==> src/rtl/mc_core_pkg.sv <==
`default_nettype none
// ------------------------------------------------------------------
// mc_core_pkg : opcodes, FSM states and HALT encoding for mc_core
// Rev 1.0
// ------------------------------------------------------------------
package mc_core_pkg;

  typedef enum logic [2:0] {
    OP_ADD = 3'd0,
    OP_SUB = 3'd1,
    OP_AND = 3'd2,
    OP_XOR = 3'd3,
    OP_LDI = 3'd4,
    OP_LD  = 3'd5,
    OP_ST  = 3'd6,
    OP_BRZ = 3'd7
  } op_e;

  typedef enum logic [2:0] {
    ST_IDLE   = 3'd0,
    ST_FETCH  = 3'd1,
    ST_EXEC   = 3'd2,
    ST_MEM    = 3'd3,
    ST_HALTED = 3'd4
  } state_e;

  // HALT is the all-ones instruction word, IW = 3 + 2*RW bits wide.
  function automatic logic [31:0] halt_enc(input int unsigned rw);
    return (32'd1 << (3 + 2 * rw)) - 32'd1;
  endfunction

endpackage
`default_nettype wire

==> src/rtl/mc_core_alu.sv <==
`default_nettype none
// ------------------------------------------------------------------
// mc_alu : ADD/SUB/AND/XOR datapath with zero-detect on operand A
// Rev 1.0
// ------------------------------------------------------------------
module mc_alu
  import mc_core_pkg::*;
#(
  parameter int DW = 8
) (
  input  op_e           op_i,
  input  logic [DW-1:0] a_i,
  input  logic [DW-1:0] b_i,
  output logic [DW-1:0] y_o,
  output logic          zero_o
);

  always_comb begin
    y_o = a_i;
    case (op_i)
      OP_ADD:  y_o = a_i + b_i;
      OP_SUB:  y_o = a_i - b_i;
      OP_AND:  y_o = a_i & b_i;
      OP_XOR:  y_o = a_i ^ b_i;
      default: y_o = a_i;
    endcase
  end

  assign zero_o = (a_i == '0);

endmodule
`default_nettype wire

==> src/rtl/mc_core.sv <==
`default_nettype none
// ------------------------------------------------------------------
// mc_core : multi-cycle load/store core with req/done handshake
// Rev 1.0
// ------------------------------------------------------------------
module mc_core
  import mc_core_pkg::*;
#(
  parameter int DW  = 8,
  parameter int PCW = 10,
  parameter int RW  = 3,
  parameter int CW  = 16
) (
  input  logic              clk,
  input  logic              reset,
  input  logic              req,
  output logic              done,
  output logic [PCW-1:0]    imem_addr,
  input  logic [2*RW+2:0]   imem_data,
  output logic              dmem_req,
  output logic              dmem_we,
  output logic [DW-1:0]     dmem_addr,
  output logic [DW-1:0]     dmem_wdata,
  input  logic [DW-1:0]     dmem_rdata,
  input  logic              dmem_ack,
  output logic [CW-1:0]     instr_cnt
);

  localparam int              IW         = 3 + 2 * RW;
  localparam int              NREG       = 1 << RW;
  localparam logic [31:0]     HALT_FULL  = halt_enc(RW);
  localparam logic [IW-1:0]   HALT_INSTR = HALT_FULL[IW-1:0];

  state_e           state_q;
  logic [PCW-1:0]   pc_q;
  logic [CW-1:0]    cnt_q;
  logic             done_q;
  logic             dreq_q;
  logic             dwe_q;
  logic [DW-1:0]    daddr_q;
  logic [DW-1:0]    dwdata_q;
  logic [RW-1:0]    mrd_q;
  logic [DW-1:0]    rf_q [NREG];

  op_e              op;
  logic [RW-1:0]    rd_a;
  logic [RW-1:0]    rs_a;
  logic             is_halt;
  logic [DW-1:0]    rd_val;
  logic [DW-1:0]    rs_val;
  logic [DW-1:0]    imm_dw;
  logic [PCW-1:0]   imm_pc;
  logic [PCW-1:0]   pc_inc;
  logic [CW-1:0]    cnt_sat;
  logic [DW-1:0]    alu_y;
  logic             alu_zero;
  logic             rf_we;
  logic [RW-1:0]    rf_wa;
  logic [DW-1:0]    rf_wd;

  assign op      = op_e'(imem_data[IW-1:IW-3]);
  assign rd_a    = imem_data[2*RW-1:RW];
  assign rs_a    = imem_data[RW-1:0];
  assign is_halt = (imem_data == HALT_INSTR);
  assign rd_val  = rf_q[rd_a];
  assign rs_val  = rf_q[rs_a];
  assign imm_dw  = {{(DW-RW){rs_a[RW-1]}}, rs_a};
  assign imm_pc  = {{(PCW-RW){rs_a[RW-1]}}, rs_a};
  assign pc_inc  = pc_q + PCW'(1);
  assign cnt_sat = (&cnt_q) ? cnt_q : cnt_q + CW'(1);

  mc_alu #(.DW(DW)) u_alu (
    .op_i   (op),
    .a_i    (rd_val),
    .b_i    (rs_val),
    .y_o    (alu_y),
    .zero_o (alu_zero)
  );

  // Loads write back on ack using the destination captured on MEM entry.
  always_comb begin
    rf_we = 1'b0;
    rf_wa = rd_a;
    rf_wd = alu_y;
    if (state_q == ST_EXEC && !is_halt &&
        (op inside {OP_ADD, OP_SUB, OP_AND, OP_XOR, OP_LDI})) begin
      rf_we = 1'b1;
      rf_wd = (op == OP_LDI) ? imm_dw : alu_y;
    end else if (state_q == ST_MEM && dmem_ack && !dwe_q) begin
      rf_we = 1'b1;
      rf_wa = mrd_q;
      rf_wd = dmem_rdata;
    end
  end

  always_ff @(posedge clk or negedge reset) begin
    if (!reset) begin
      for (int i = 0; i < NREG; i++) rf_q[i] <= '0;
    end else if (rf_we) begin
      rf_q[rf_wa] <= rf_wd;
    end
  end

  always_ff @(posedge clk or negedge reset) begin
    if (!reset) begin
      state_q  <= ST_IDLE;
      pc_q     <= '0;
      cnt_q    <= '0;
      done_q   <= 1'b0;
      dreq_q   <= 1'b0;
      dwe_q    <= 1'b0;
      daddr_q  <= '0;
      dwdata_q <= '0;
      mrd_q    <= '0;
    end else begin
      case (state_q)
        ST_IDLE: begin
          if (req) begin
            pc_q    <= '0;
            cnt_q   <= '0;
            state_q <= ST_FETCH;
          end
        end
        ST_FETCH: state_q <= ST_EXEC;
        ST_EXEC: begin
          if (is_halt) begin
            done_q  <= 1'b1;
            state_q <= ST_HALTED;
          end else begin
            case (op)
              OP_LD, OP_ST: begin
                dreq_q   <= 1'b1;
                dwe_q    <= (op == OP_ST);
                daddr_q  <= rs_val;
                dwdata_q <= rd_val;
                mrd_q    <= rd_a;
                state_q  <= ST_MEM;
              end
              OP_BRZ: begin
                pc_q    <= alu_zero ? pc_q + imm_pc : pc_inc;
                cnt_q   <= cnt_sat;
                state_q <= ST_FETCH;
              end
              default: begin
                pc_q    <= pc_inc;
                cnt_q   <= cnt_sat;
                state_q <= ST_FETCH;
              end
            endcase
          end
        end
        ST_MEM: begin
          if (dmem_ack) begin
            dreq_q  <= 1'b0;
            dwe_q   <= 1'b0;
            pc_q    <= pc_inc;
            cnt_q   <= cnt_sat;
            state_q <= ST_FETCH;
          end
        end
        ST_HALTED: begin
          if (!req) begin
            done_q  <= 1'b0;
            state_q <= ST_IDLE;
          end
        end
        default: state_q <= ST_IDLE;
      endcase
    end
  end

  assign done       = done_q;
  assign imem_addr  = pc_q;
  assign dmem_req   = dreq_q;
  assign dmem_we    = dwe_q;
  assign dmem_addr  = daddr_q;
  assign dmem_wdata = dwdata_q;
  assign instr_cnt  = cnt_q;

endmodule
`default_nettype wire

==> config.mk <==
export PLATFORM = asap7
export DESIGN_NAME = mc_core
export DESIGN_NICKNAME = d
export VERILOG_FILES = /design/src/rtl/mc_core_pkg.sv /design/src/rtl/mc_core_alu.sv /design/src/rtl/mc_core.sv
export SDC_FILE = /design/constraint.sdc
export NUM_CORES = 1
export LEC_CHECK = 0
export BUFFER_PORTS_ARGS = -buffer_cell BUFx3_ASAP7_75t_R
export CORE_MARGIN = 1
export CORE_UTILIZATION = 50
export CORNER = TC
export CTS_BUF_LIST = BUFx2_ASAP7_75t_R BUFx4_ASAP7_75t_R BUFx8_ASAP7_75t_R
export CTS_CLUSTER_DIAMETER = 30
export DETAILED_ROUTE_END_ITERATION = 16
export PLACE_DENSITY = 0.78
export SETUP_SLACK_MARGIN = 40.0
export SYNTH_ARGS = -nofsm -noshare
export SYNTH_HDL_FRONTEND = slang
export SYNTH_SLANG_ARGS = --single-unit
export TNS_END_PERCENT = 10
==> constraint.sdc <==
# times in ps, capacitances in fF
create_clock -name clk -period 965 [get_ports clk]
set_input_delay 0 -clock clk [delete_from_list [all_inputs] [get_ports clk]]
set_output_delay 0 -clock clk [all_outputs]
set_load 0.5 [all_outputs]
==> impl_results.html, run 1 <==
<table>
<tr><th>Metric</th><th>Value</th></tr>
<tr><th colspan="2">Timing</th></tr>
<tr><td>Clock skew after layout</td><td>5.585 ps</td></tr>
<tr><td>Final count of pins violating max slew</td><td>0</td></tr>
<tr><td>Maximum clock frequency</td><td>1706 MHz</td></tr>
<tr><td>Crit path time final</td><td>586.3 ps</td></tr>
<tr><td>Worst slew margin</td><td>0.2474</td></tr>
<tr><td>Setup TNS</td><td>0 ps</td></tr>
<tr><td>RSZ-0062 raised after global routing</td><td>false</td></tr>
<tr><td>Final count of hold timing violations</td><td>0</td></tr>
<tr><td>Final setup violating endpoints</td><td>0</td></tr>
<tr><td>Transition at the pin with the smallest max-transition slack</td><td>240.8 ps</td></tr>
<tr><td>Share of the clock period used by the worst path after layout</td><td>0.6076</td></tr>
<tr><th colspan="2">Detailed routing</th></tr>
<tr><td>Length of routed wiring on M2</td><td>1010 um</td></tr>
<tr><td>Sum of routed wire length over all layers</td><td>2916 um</td></tr>
<tr><td>DRC viols</td><td>0</td></tr>
<tr><td>Average routed wire per standard cell</td><td>2.282 um</td></tr>
<tr><td>M4 WL</td><td>390 um</td></tr>
<tr><td>Detailed-route via count</td><td>9899</td></tr>
<tr><td>Routed Antenna Nets</td><td>0</td></tr>
<tr><td>Total iterations of the first detailed-routing run</td><td>4</td></tr>
<tr><td>Violation count after the first detailed-routing iteration</td><td>349</td></tr>
<tr><td>Routed M3 length</td><td>1442 um</td></tr>
<tr><td>Via-per-instance ratio</td><td>7.746</td></tr>
<tr><th colspan="2">Floorplanning</th></tr>
<tr><td>Effective utilization at floorplan</td><td>0.5067</td></tr>
<tr><td>Die X-Extent</td><td>17.82 um</td></tr>
<tr><td>Die ar.</td><td>317.5 um2</td></tr>
<tr><td>Die boundary height</td><td>17.82 um</td></tr>
<tr><td>Number of cell rows</td><td>58</td></tr>
<tr><td>Core Box Area</td><td>246.9 um2</td></tr>
<tr><td># IOs</td><td>66</td></tr>
<tr><th colspan="2">Cells and area</th></tr>
<tr><td>Number of filler cells placed in the layout</td><td>1326</td></tr>
<tr><td>Antenna Diode Count</td><td>0</td></tr>
<tr><td>Post-route design area</td><td>139.9 um2</td></tr>
<tr><td>Final #Nets</td><td>1175</td></tr>
<tr><td>Final non-filler cell total</td><td>1278</td></tr>
<tr><td>Share of final-layout standard cells stronger than drive strength 1</td><td>0.3210</td></tr>
<tr><td>Commonest non-fill, non-tap cells in the layout</td><td>NAND2x1, INVx1, DFFASRHQNx1, TIEHIx1, OA21x2</td></tr>
<tr><td>Area growth from synthesis to final layout</td><td>11.77%</td></tr>
<tr><td>Most common cell after layout, fill and taps aside</td><td>NAND2x1</td></tr>
<tr><th colspan="2">Clock network</th></tr>
<tr><td>Clock tree from TritonCTS</td><td>done</td></tr>
<tr><td>Post-CTS setup buffers</td><td>0</td></tr>
<tr><td>Count of clock tree sinks</td><td>115</td></tr>
<tr><td>Clk Tree Root Cell</td><td>BUFx4</td></tr>
<tr><td>Clock Tree Buf Depth</td><td>2</td></tr>
<tr><td>CTS H-tree depth</td><td>4</td></tr>
<tr><td>Number of clock buffers inserted by TritonCTS</td><td>17</td></tr>
<tr><td>Clock latency on the worst-skew pair</td><td>80 ps</td></tr>
<tr><td>Clock slew at reported path FFs</td><td>15 ps</td></tr>
<tr><th colspan="2">Global route</th></tr>
<tr><td>Global-route wire length before repair</td><td>4489 um</td></tr>
<tr><td>Most Used Layer, Global Route</td><td>M2</td></tr>
<tr><td>Largest net degree at the start of global routing</td><td>70</td></tr>
<tr><td>Number of global-route vias before repair</td><td>8661</td></tr>
<tr><td>M3 track demand over resource in global routing</td><td>0.2239</td></tr>
<tr><td>M4 Use GR</td><td>0.02994</td></tr>
<tr><td>Total global-route track usage</td><td>0.1099</td></tr>
<tr><td>Gr ovfl total</td><td>0</td></tr>
<tr><td>M2 global-route usage</td><td>0.2583</td></tr>
<tr><th colspan="2">Place</th></tr>
<tr><td>Placed Area</td><td>133.8 um2</td></tr>
<tr><td>Weighted congestion at the end of routability-driven global placement</td><td>0.6161</td></tr>
<tr><td>Half-perimeter wire length after placement</td><td>2010 um</td></tr>
<tr><td>Port bufs</td><td>65</td></tr>
<tr><td>Placed Cells incl. Taps</td><td>1223</td></tr>
<tr><th colspan="2">Synthesis</th></tr>
<tr><td>Number of distinct library cell variants in the gate-level netlist after synthesis</td><td>43</td></tr>
<tr><td>Post-synth ARST share</td><td>1.000</td></tr>
<tr><td>Flop and latch count out of synthesis</td><td>115</td></tr>
<tr><td>Yosys warning total</td><td>1</td></tr>
<tr><td>Sequential share of the synthesized area</td><td>0.3484</td></tr>
<tr><td>Average cell area after synthesis</td><td>0.1259 um2</td></tr>
<tr><td>Top flip-flop cell by instance count after synthesis</td><td>DFFASRHQNx1</td></tr>
<tr><td>Syn Std Cell Area</td><td>125.1 um2</td></tr>
<tr><td>Synth Instances</td><td>994</td></tr>
<tr><th colspan="2">Power and ir drop</th></tr>
<tr><td>Maximum VDD drop</td><td>0.001949 V</td></tr>
<tr><td>Design Power</td><td>0.8080 mW</td></tr>
<tr><td>Power density over cell area</td><td>5778 nW/um2</td></tr>
<tr><td>Static Leakage</td><td>100.6 nW</td></tr>
<tr><th colspan="2">Setup path</th></tr>
<tr><td>Nature of the critical path endpoint</td><td>flop</td></tr>
<tr><td>Arrival time of the worst setup path</td><td>643 ps</td></tr>
<tr><td>Launching instance or port of the critical path</td><td>imem_data[2]</td></tr>
<tr><td>CP max FO</td><td>24</td></tr>
<tr><td>Crit Path Class</td><td>in -&gt; reg</td></tr>
<tr><td>End point of the critical path</td><td>rf_q[7]</td></tr>
<tr><td>Required time at the endpoint of the critical path</td><td>1021 ps</td></tr>
<tr><td>Logic depth of the worst register-to-register path</td><td>15</td></tr>
<tr><td>Reg2Reg Capture Point</td><td>rf_q[7]</td></tr>
<tr><td>Slack of the worst reg-to-reg path</td><td>381 ps</td></tr>
<tr><td>Reg-to-Reg Start</td><td>rf_q[48]</td></tr>
<tr><td>CP startpoint kind</td><td>input pin</td></tr>
<tr><th colspan="2">Worst hold path</th></tr>
<tr><td>Worst min-delay path class</td><td>in -&gt; async</td></tr>
<tr><th colspan="2">Flow run</th></tr>
<tr><td>Max capacitance violation total</td><td>0</td></tr>
<tr><th colspan="2">Run status</th></tr>
<tr><td>Outcome</td><td>finished clean</td></tr>
</table>
logic make-up (layout without fill, tap and decap cells):
group,after synthesis,count (layout),synth area share
adder cells (fa/ha/maj),5,5,0.007574
other,1,115,0.0003496
buffers and inverters,193,247,0.08774
AO/OA/AOI/OAI,304,304,0.2710
AND/OR/NAND/NOR,350,350,0.2513
XOR/XNOR,26,26,0.03356
flip-flops,115,115,0.3484
layout make-up:
| type | instances | area, um2 | area share |
|---|---|---|---|
| Sequential cell | 115 | 43.59 | 0.3117 |
| Clock buffer | 19 | 3.251 | 0.02325 |
| Timing Repair Buffer | 91 | 7.611 | 0.05442 |
| Tie cell | 115 | 5.030 | 0.03597 |
| Clock inverter | 12 | 1.006 | 0.007194 |
| Tap cell | 116 | 3.383 | 0.02419 |
| Multi-Input combinational cell | 685 | 70.51 | 0.5042 |
| Inverter | 125 | 5.468 | 0.03910 |
state kept, by name, indices dropped and copies added, names as in the netlist:
register and flops:
dmem_addr 8, dmem_req 1, dmem_wdata 8, dmem_we 1, done 1, imem_addr 10, instr_cnt 16, mrd_q 3
rf_q 64, state_q 3
worst max-delay path: stages:
cell	delay, ps
BUFx3	35
INVx1	86
OA211x2	76
OR3x1	48
AND3x1	33
XNOR2x2	32
FAx1	38
INVx1	31
FAx1	38
AO31x2	36
OA33x2	26
MAJx2	28
OA21x2	26
AO221x1	29
OA211x2	39
OA21x2	28
through the flow:
stage | worst slack, ps | util | hold WS, ps
CTS | 389.0 | 0.5664 | 0.7961
floorplan | 426.2 | - | -21.16
global placement | 326.6 | 0.5420 | 27.81
detailed placement | 320.3 | 0.5420 | 29.35
global route | 369.7 | 0.5664 | 1.925
finish | 378.7 | 0.5664 | 1.200
layer usage:
metal | part of all wire | up-vias
M4 | 0.13 | 89
M3 | 0.49 | 765
M7 | 0 | -
M1 | - | 3591
M6 | 0 | 0
M5 | 0.024 | 0
M2 | 0.35 | 5454
cell usage after synthesis, types with 4 or more instances:
cell type / count / area, um2
NAND2x1: 157 / 13.73
INVx1: 125 / 5.468
DFFASRHQNx1: 115 / 43.59
OA21x2: 92 / 9.390
OA211x2: 72 / 8.398
AO21x1: 66 / 5.774
OR3x1: 59 / 5.161
BUFx2: 58 / 4.228
AND3x1: 44 / 3.849
AND2x2: 29 / 2.537
OAI21x1: 25 / 2.916
XNOR2x2: 18 / 2.887
NOR2x1: 16 / 1.400
OR2x2: 16 / 1.400
AO32x1: 10 / 1.166
OR4x1: 10 / 1.021
AO221x1: 9 / 1.312
AND4x1: 6 / 0.6124
NOR3x1: 6 / 0.9623
XOR2x2: 6 / 0.9623
AOI21x1: 5 / 0.5832
AOI211x1: 4 / 0.6998
BUFx3: 4 / 0.3499
FAx1: 4 / 0.8165
what timing repair did:
item | 4_1_cts | 5_1_grt
gates resized for setup | 0 | 0
hold endpoints to repair | 118 | 0
hold buffers | 24 | 0
how the worst min path moves through the flow:
stage	end	slack [ps]	from
after floorplan	dmem_addr[0]	-21	reset
after global placement	instr_cnt[5]	28	reset
after detailed placement	instr_cnt[5]	29	reset
after CTS	mrd_q[0]	0.8	imem_data[3]
after global routing	mrd_q[0]	2	imem_data[3]
final	dmem_addr[6]	1	reset
power breakdown:
group	total [mW]	switching (mW)	leakage [nW]	internal (mW)
Clock	0.132	0.0622	5.57	0.0699
Combinational	0.405	0.195	74.7	0.210
Sequential	0.271	0.0577	20.4	0.213
Total	0.808	0.315	101	0.493
Note: power is estimated with default switching activity, not from simulation.
==> run 2: changes to the inputs <==
Settings changed: ABC_AREA set to 1, PLACE_DENSITY 0.78 to 0.8.
Clock period 965 ps to 475 ps, I/O delays scaled along.
==> run 2 against run 1 <==
The flow now finishes with violations (hold timing). Synthesized cell count decreased by 0.20%. Critical path type is now reg -> reg. Clock-buffer cell count unchanged. First-iteration DRC count decreased by 32%. Final cell count increased by 6.1%. Die area increased by 0.85%. Combinational power increased to 2.6 times the previous value. Area after synthesis increased by 0.97%. Clock power increased by 110%. Via count increased by 0.29%. Flip-flop and latch count unchanged.
==> impl_results.html, run 2 <==
<table>
<tr><th>Metric</th><th>Value</th></tr>
<tr><th colspan="2">Timing</th></tr>
<tr><td>Worst slew margin</td><td>0.3079</td></tr>
<tr><td>Setup TNS</td><td>0 ps</td></tr>
<tr><td>Final count of hold timing violations</td><td>1</td></tr>
<tr><td>RSZ-0062 raised after global routing</td><td>true</td></tr>
<tr><td>Clock skew after layout</td><td>5.840 ps</td></tr>
<tr><td>Worst slack on hold paths</td><td>-0.7203 ps</td></tr>
<tr><td>Final setup violating endpoints</td><td>0</td></tr>
<tr><td>Final count of pins violating max slew</td><td>0</td></tr>
<tr><td>Share of the clock period used by the worst path after layout</td><td>0.9450</td></tr>
<tr><td>Slack of the critical path</td><td>26.14 ps</td></tr>
<tr><td>Maximum clock frequency</td><td>2228 MHz</td></tr>
<tr><td>Transition at the pin with the smallest max-transition slack</td><td>221.5 ps</td></tr>
<tr><td>Crit path time final</td><td>448.9 ps</td></tr>
<tr><th colspan="2">Power and ir drop</th></tr>
<tr><td>Static Leakage</td><td>105.0 nW</td></tr>
<tr><td>Design Power</td><td>1.894 mW</td></tr>
<tr><td>Power density over cell area</td><td>12760 nW/um2</td></tr>
<tr><td>Maximum VDD drop</td><td>0.005027 V</td></tr>
<tr><th colspan="2">Place</th></tr>
<tr><td>DP Worst Slack</td><td>2.303 ps</td></tr>
<tr><td>Half-perimeter wire length after placement</td><td>2075 um</td></tr>
<tr><td>Weighted congestion at the end of routability-driven global placement</td><td>0.6064</td></tr>
<tr><td>Port bufs</td><td>65</td></tr>
<tr><th colspan="2">Detailed routing</th></tr>
<tr><td>Via-per-instance ratio</td><td>7.322</td></tr>
<tr><td>Detailed-route via count</td><td>9928</td></tr>
<tr><td>DRC viols</td><td>0</td></tr>
<tr><td>Total iterations of the first detailed-routing run</td><td>4</td></tr>
<tr><td>Routed Antenna Nets</td><td>0</td></tr>
<tr><td>Violation count after the first detailed-routing iteration</td><td>237</td></tr>
<tr><td>Sum of routed wire length over all layers</td><td>2937 um</td></tr>
<tr><td>Average routed wire per standard cell</td><td>2.166 um</td></tr>
<tr><th colspan="2">Clock network</th></tr>
<tr><td>Clock Tree Buf Depth</td><td>2</td></tr>
<tr><td>Clock latency on the worst-skew pair</td><td>80 ps</td></tr>
<tr><td>Clock slew at reported path FFs</td><td>17 ps</td></tr>
<tr><td>Count of clock tree sinks</td><td>115</td></tr>
<tr><td>Clk Tree Root Cell</td><td>BUFx4</td></tr>
<tr><td>CTS H-tree depth</td><td>4</td></tr>
<tr><td>Clock tree from TritonCTS</td><td>done</td></tr>
<tr><td>Number of clock buffers inserted by TritonCTS</td><td>17</td></tr>
<tr><th colspan="2">Setup path</th></tr>
<tr><td>CP max FO</td><td>8</td></tr>
<tr><td>Highest-delay cell along the critical path</td><td>DFFASRHQNx1</td></tr>
<tr><td>Sequence of cells on the critical path</td><td>NOR2x1 &gt; OAI21x1 &gt; AOI21x1 &gt; OAI21x1 &gt; BUFx3 &gt; NAND3x1 &gt; XOR2x2 &gt; NOR2x2 &gt; INVx3 &gt; OAI21x1 &gt; NAND2x1 &gt; AOI21x1 &gt; XOR2x1 &gt; OAI21x1 &gt; AOI21x1 &gt; BUFx6f &gt; AOI21x1</td></tr>
<tr><td>Required time at the endpoint of the critical path</td><td>534 ps</td></tr>
<tr><td>Nature of the critical path endpoint</td><td>flop</td></tr>
<tr><td>CP startpoint kind</td><td>flop</td></tr>
<tr><td>Biggest cell delay along the critical path</td><td>66 ps</td></tr>
<tr><td>Arrival time of the worst setup path</td><td>508 ps</td></tr>
<tr><td>Crit Path Class</td><td>reg -&gt; reg</td></tr>
<tr><th colspan="2">Run status</th></tr>
<tr><td>Outcome</td><td>finished, violations left</td></tr>
<tr><td>Violations in the final reports</td><td>hold timing</td></tr>
<tr><th colspan="2">Worst hold path</th></tr>
<tr><td>Worst min-delay path class</td><td>in -&gt; async</td></tr>
<tr><th colspan="2">Global route</th></tr>
<tr><td>Number of global-route vias before repair</td><td>8962</td></tr>
<tr><td>Largest net degree at the start of global routing</td><td>69</td></tr>
<tr><td>Total global-route track usage</td><td>0.1106</td></tr>
<tr><td>Gr ovfl total</td><td>0</td></tr>
<tr><td>Global-route wire length before repair</td><td>4546 um</td></tr>
<tr><th colspan="2">Synthesis</th></tr>
<tr><td>Number of distinct library cell variants in the gate-level netlist after synthesis</td><td>42</td></tr>
<tr><td>Top flip-flop cell by instance count after synthesis</td><td>DFFASRHQNx1</td></tr>
<tr><td>Largest family of logic cells by synthesized area</td><td>compound AO/OA/AOI/OAI gates</td></tr>
<tr><td>Sequential share of the synthesized area</td><td>0.3451</td></tr>
<tr><td>Cell types occupying the most area after synthesis</td><td>DFFASRHQNx1, AO21x1, AOI21x1, AND2x2, NOR2x1</td></tr>
<tr><td>Library cell occupying the most area in the post-synthesis netlist</td><td>DFFASRHQNx1</td></tr>
<tr><td>Synth Instances</td><td>992</td></tr>
<tr><td>Most frequent cell after synthesis</td><td>AO21x1</td></tr>
<tr><td>Compound-cell area share of the yosys netlist</td><td>0.3056</td></tr>
<tr><td>Post-synth ARST share</td><td>1.000</td></tr>
<tr><td>Xor and xnor area share after synthesis</td><td>0.03070</td></tr>
<tr><td>Average cell area after synthesis</td><td>0.1274 um2</td></tr>
<tr><td>Fraction of synthesized cell area taken by the top area cell type</td><td>0.3451</td></tr>
<tr><td>Most instantiated cells after synthesis</td><td>AO21x1, DFFASRHQNx1, INVx1</td></tr>
<tr><td>Synthesized-area fraction occupied by adder cells</td><td>0.006463</td></tr>
<tr><td>Syn Std Cell Area</td><td>126.3 um2</td></tr>
<tr><td>Yosys warning total</td><td>1</td></tr>
<tr><td>Flop and latch count out of synthesis</td><td>115</td></tr>
<tr><td>Simple-gate area share of the yosys netlist</td><td>0.2309</td></tr>
<tr><th colspan="2">Floorplanning</th></tr>
<tr><td>Core Box Area</td><td>247.8 um2</td></tr>
<tr><td>Die boundary height</td><td>17.90 um</td></tr>
<tr><td>Die X-Extent</td><td>17.90 um</td></tr>
<tr><td>Die ar.</td><td>320.2 um2</td></tr>
<tr><td>Number of cell rows</td><td>58</td></tr>
<tr><td>Effective utilization at floorplan</td><td>0.5099</td></tr>
<tr><td># IOs</td><td>66</td></tr>
<tr><th colspan="2">Cells and area</th></tr>
<tr><td>Antenna Diode Count</td><td>0</td></tr>
<tr><td>Most common cell after layout, fill and taps aside</td><td>AO21x1</td></tr>
<tr><td>Top reg by flops</td><td>rf_q</td></tr>
<tr><td>Commonest non-fill, non-tap cells in the layout</td><td>AO21x1, DFFASRHQNx1, TIEHIx1</td></tr>
<tr><td>Final #Nets</td><td>1252</td></tr>
<tr><td>Final Core Density</td><td>0.5989</td></tr>
<tr><td>Largest register FFs</td><td>64</td></tr>
<tr><td>Area growth from synthesis to final layout</td><td>17.46%</td></tr>
<tr><td>Share of final-layout standard cells stronger than drive strength 1</td><td>0.2952</td></tr>
<tr><th colspan="2">Flow run</th></tr>
<tr><td>Max capacitance violation total</td><td>0</td></tr>
</table>
==> run 2: area by class of cell <==
class	instances	area (um2)
clock buffer	19	3.149
clock inverter	13	1.648
fill	1249	99.38
inverter	122	5.628
multi-input combinational	707	72.61
sequential	115	43.59
tap	116	3.383
tie	115	5.030
timing repair buffer	149	13.36
==> run 2: critical path: cells and delay by family, from the launching register on <==
family	cells	cell delay (ps)
flops	1	66
compound gates	8	134
simple gates	4	83
xor+xnor	2	74
buf+inv	3	65
==> run 2: path summary, 6_finish.rpt <==
| kind | end | cells after the start | slack [ps] | from |
|---|---|---|---|---|
| max | rf_q[22] | 17 | 26 | rf_q[40] |
| min | rf_q[40] | 6 | -0.7 | reset |
| max reg2reg | rf_q[22] | 17 | 26 | rf_q[40] |
| min reg2reg | instr_cnt[1] | 1 | 61 | instr_cnt[1] |
| max in group asynchronous | dmem_addr[4] | 5 | 402 | reset |
| min in group clk | rf_q[26] | 6 | 4 | dmem_rdata[2] |
==> run 2: what timing repair did <==
item	4_1_cts	5_1_grt
pin swaps	18	10
gates resized for setup	0	5
endpoints found under the setup margin	61	65
hold endpoints to repair	115	1
setup buffers	9	5
hold buffers	37	1
==> run 2: logic make-up (layout without fill, tap and decap cells) <==
| kind of cell | Yosys count | after routing |
|---|---|---|
| adders and majority gates | 4 | 4 |
| DFF | 115 | 115 |
| AOI/OAI and AO/OA | 368 | 368 |
| xor gates and xnor gates | 24 | 24 |
| buffers and inverters | 169 | 303 |
| other | 1 | 115 |
| and+or+nand+nor | 311 | 311 |
==> run 2: power by group <==
| group | internal [mW] | switching [mW] | leakage (nW) |
|---|---|---|---|
| logic | 0.503 | 0.553 | 78.8 |
| clock network | 0.141 | 0.135 | 5.73 |
| registers | 0.453 | 0.110 | 20.4 |
==> run 2: per-layer routing <==
layer | vias up | routed length [um] | track usage
M7 | - | 0 | 0
M4 | 83 | 419 | 0.02958
M3 | 798 | 1532 | 0.2371
M5 | 0 | 56 | 0.02152
M2 | 5394 | 928 | 0.2492
M6 | 0 | 0 | 0
M1 | 3653 | - | -
==> run 2: metrics by stage <==
stage                     instance area, um2  hold WS (ps)  instances
final                                  148.4       -0.7203       1356
after global routing                   148.4         1.747       1356
after CTS                              147.6        0.4164       1350
after detailed placement               139.2         25.26       1272
after global placement                 139.2         24.06       1272
after floorplan                        131.4        -21.16       1106
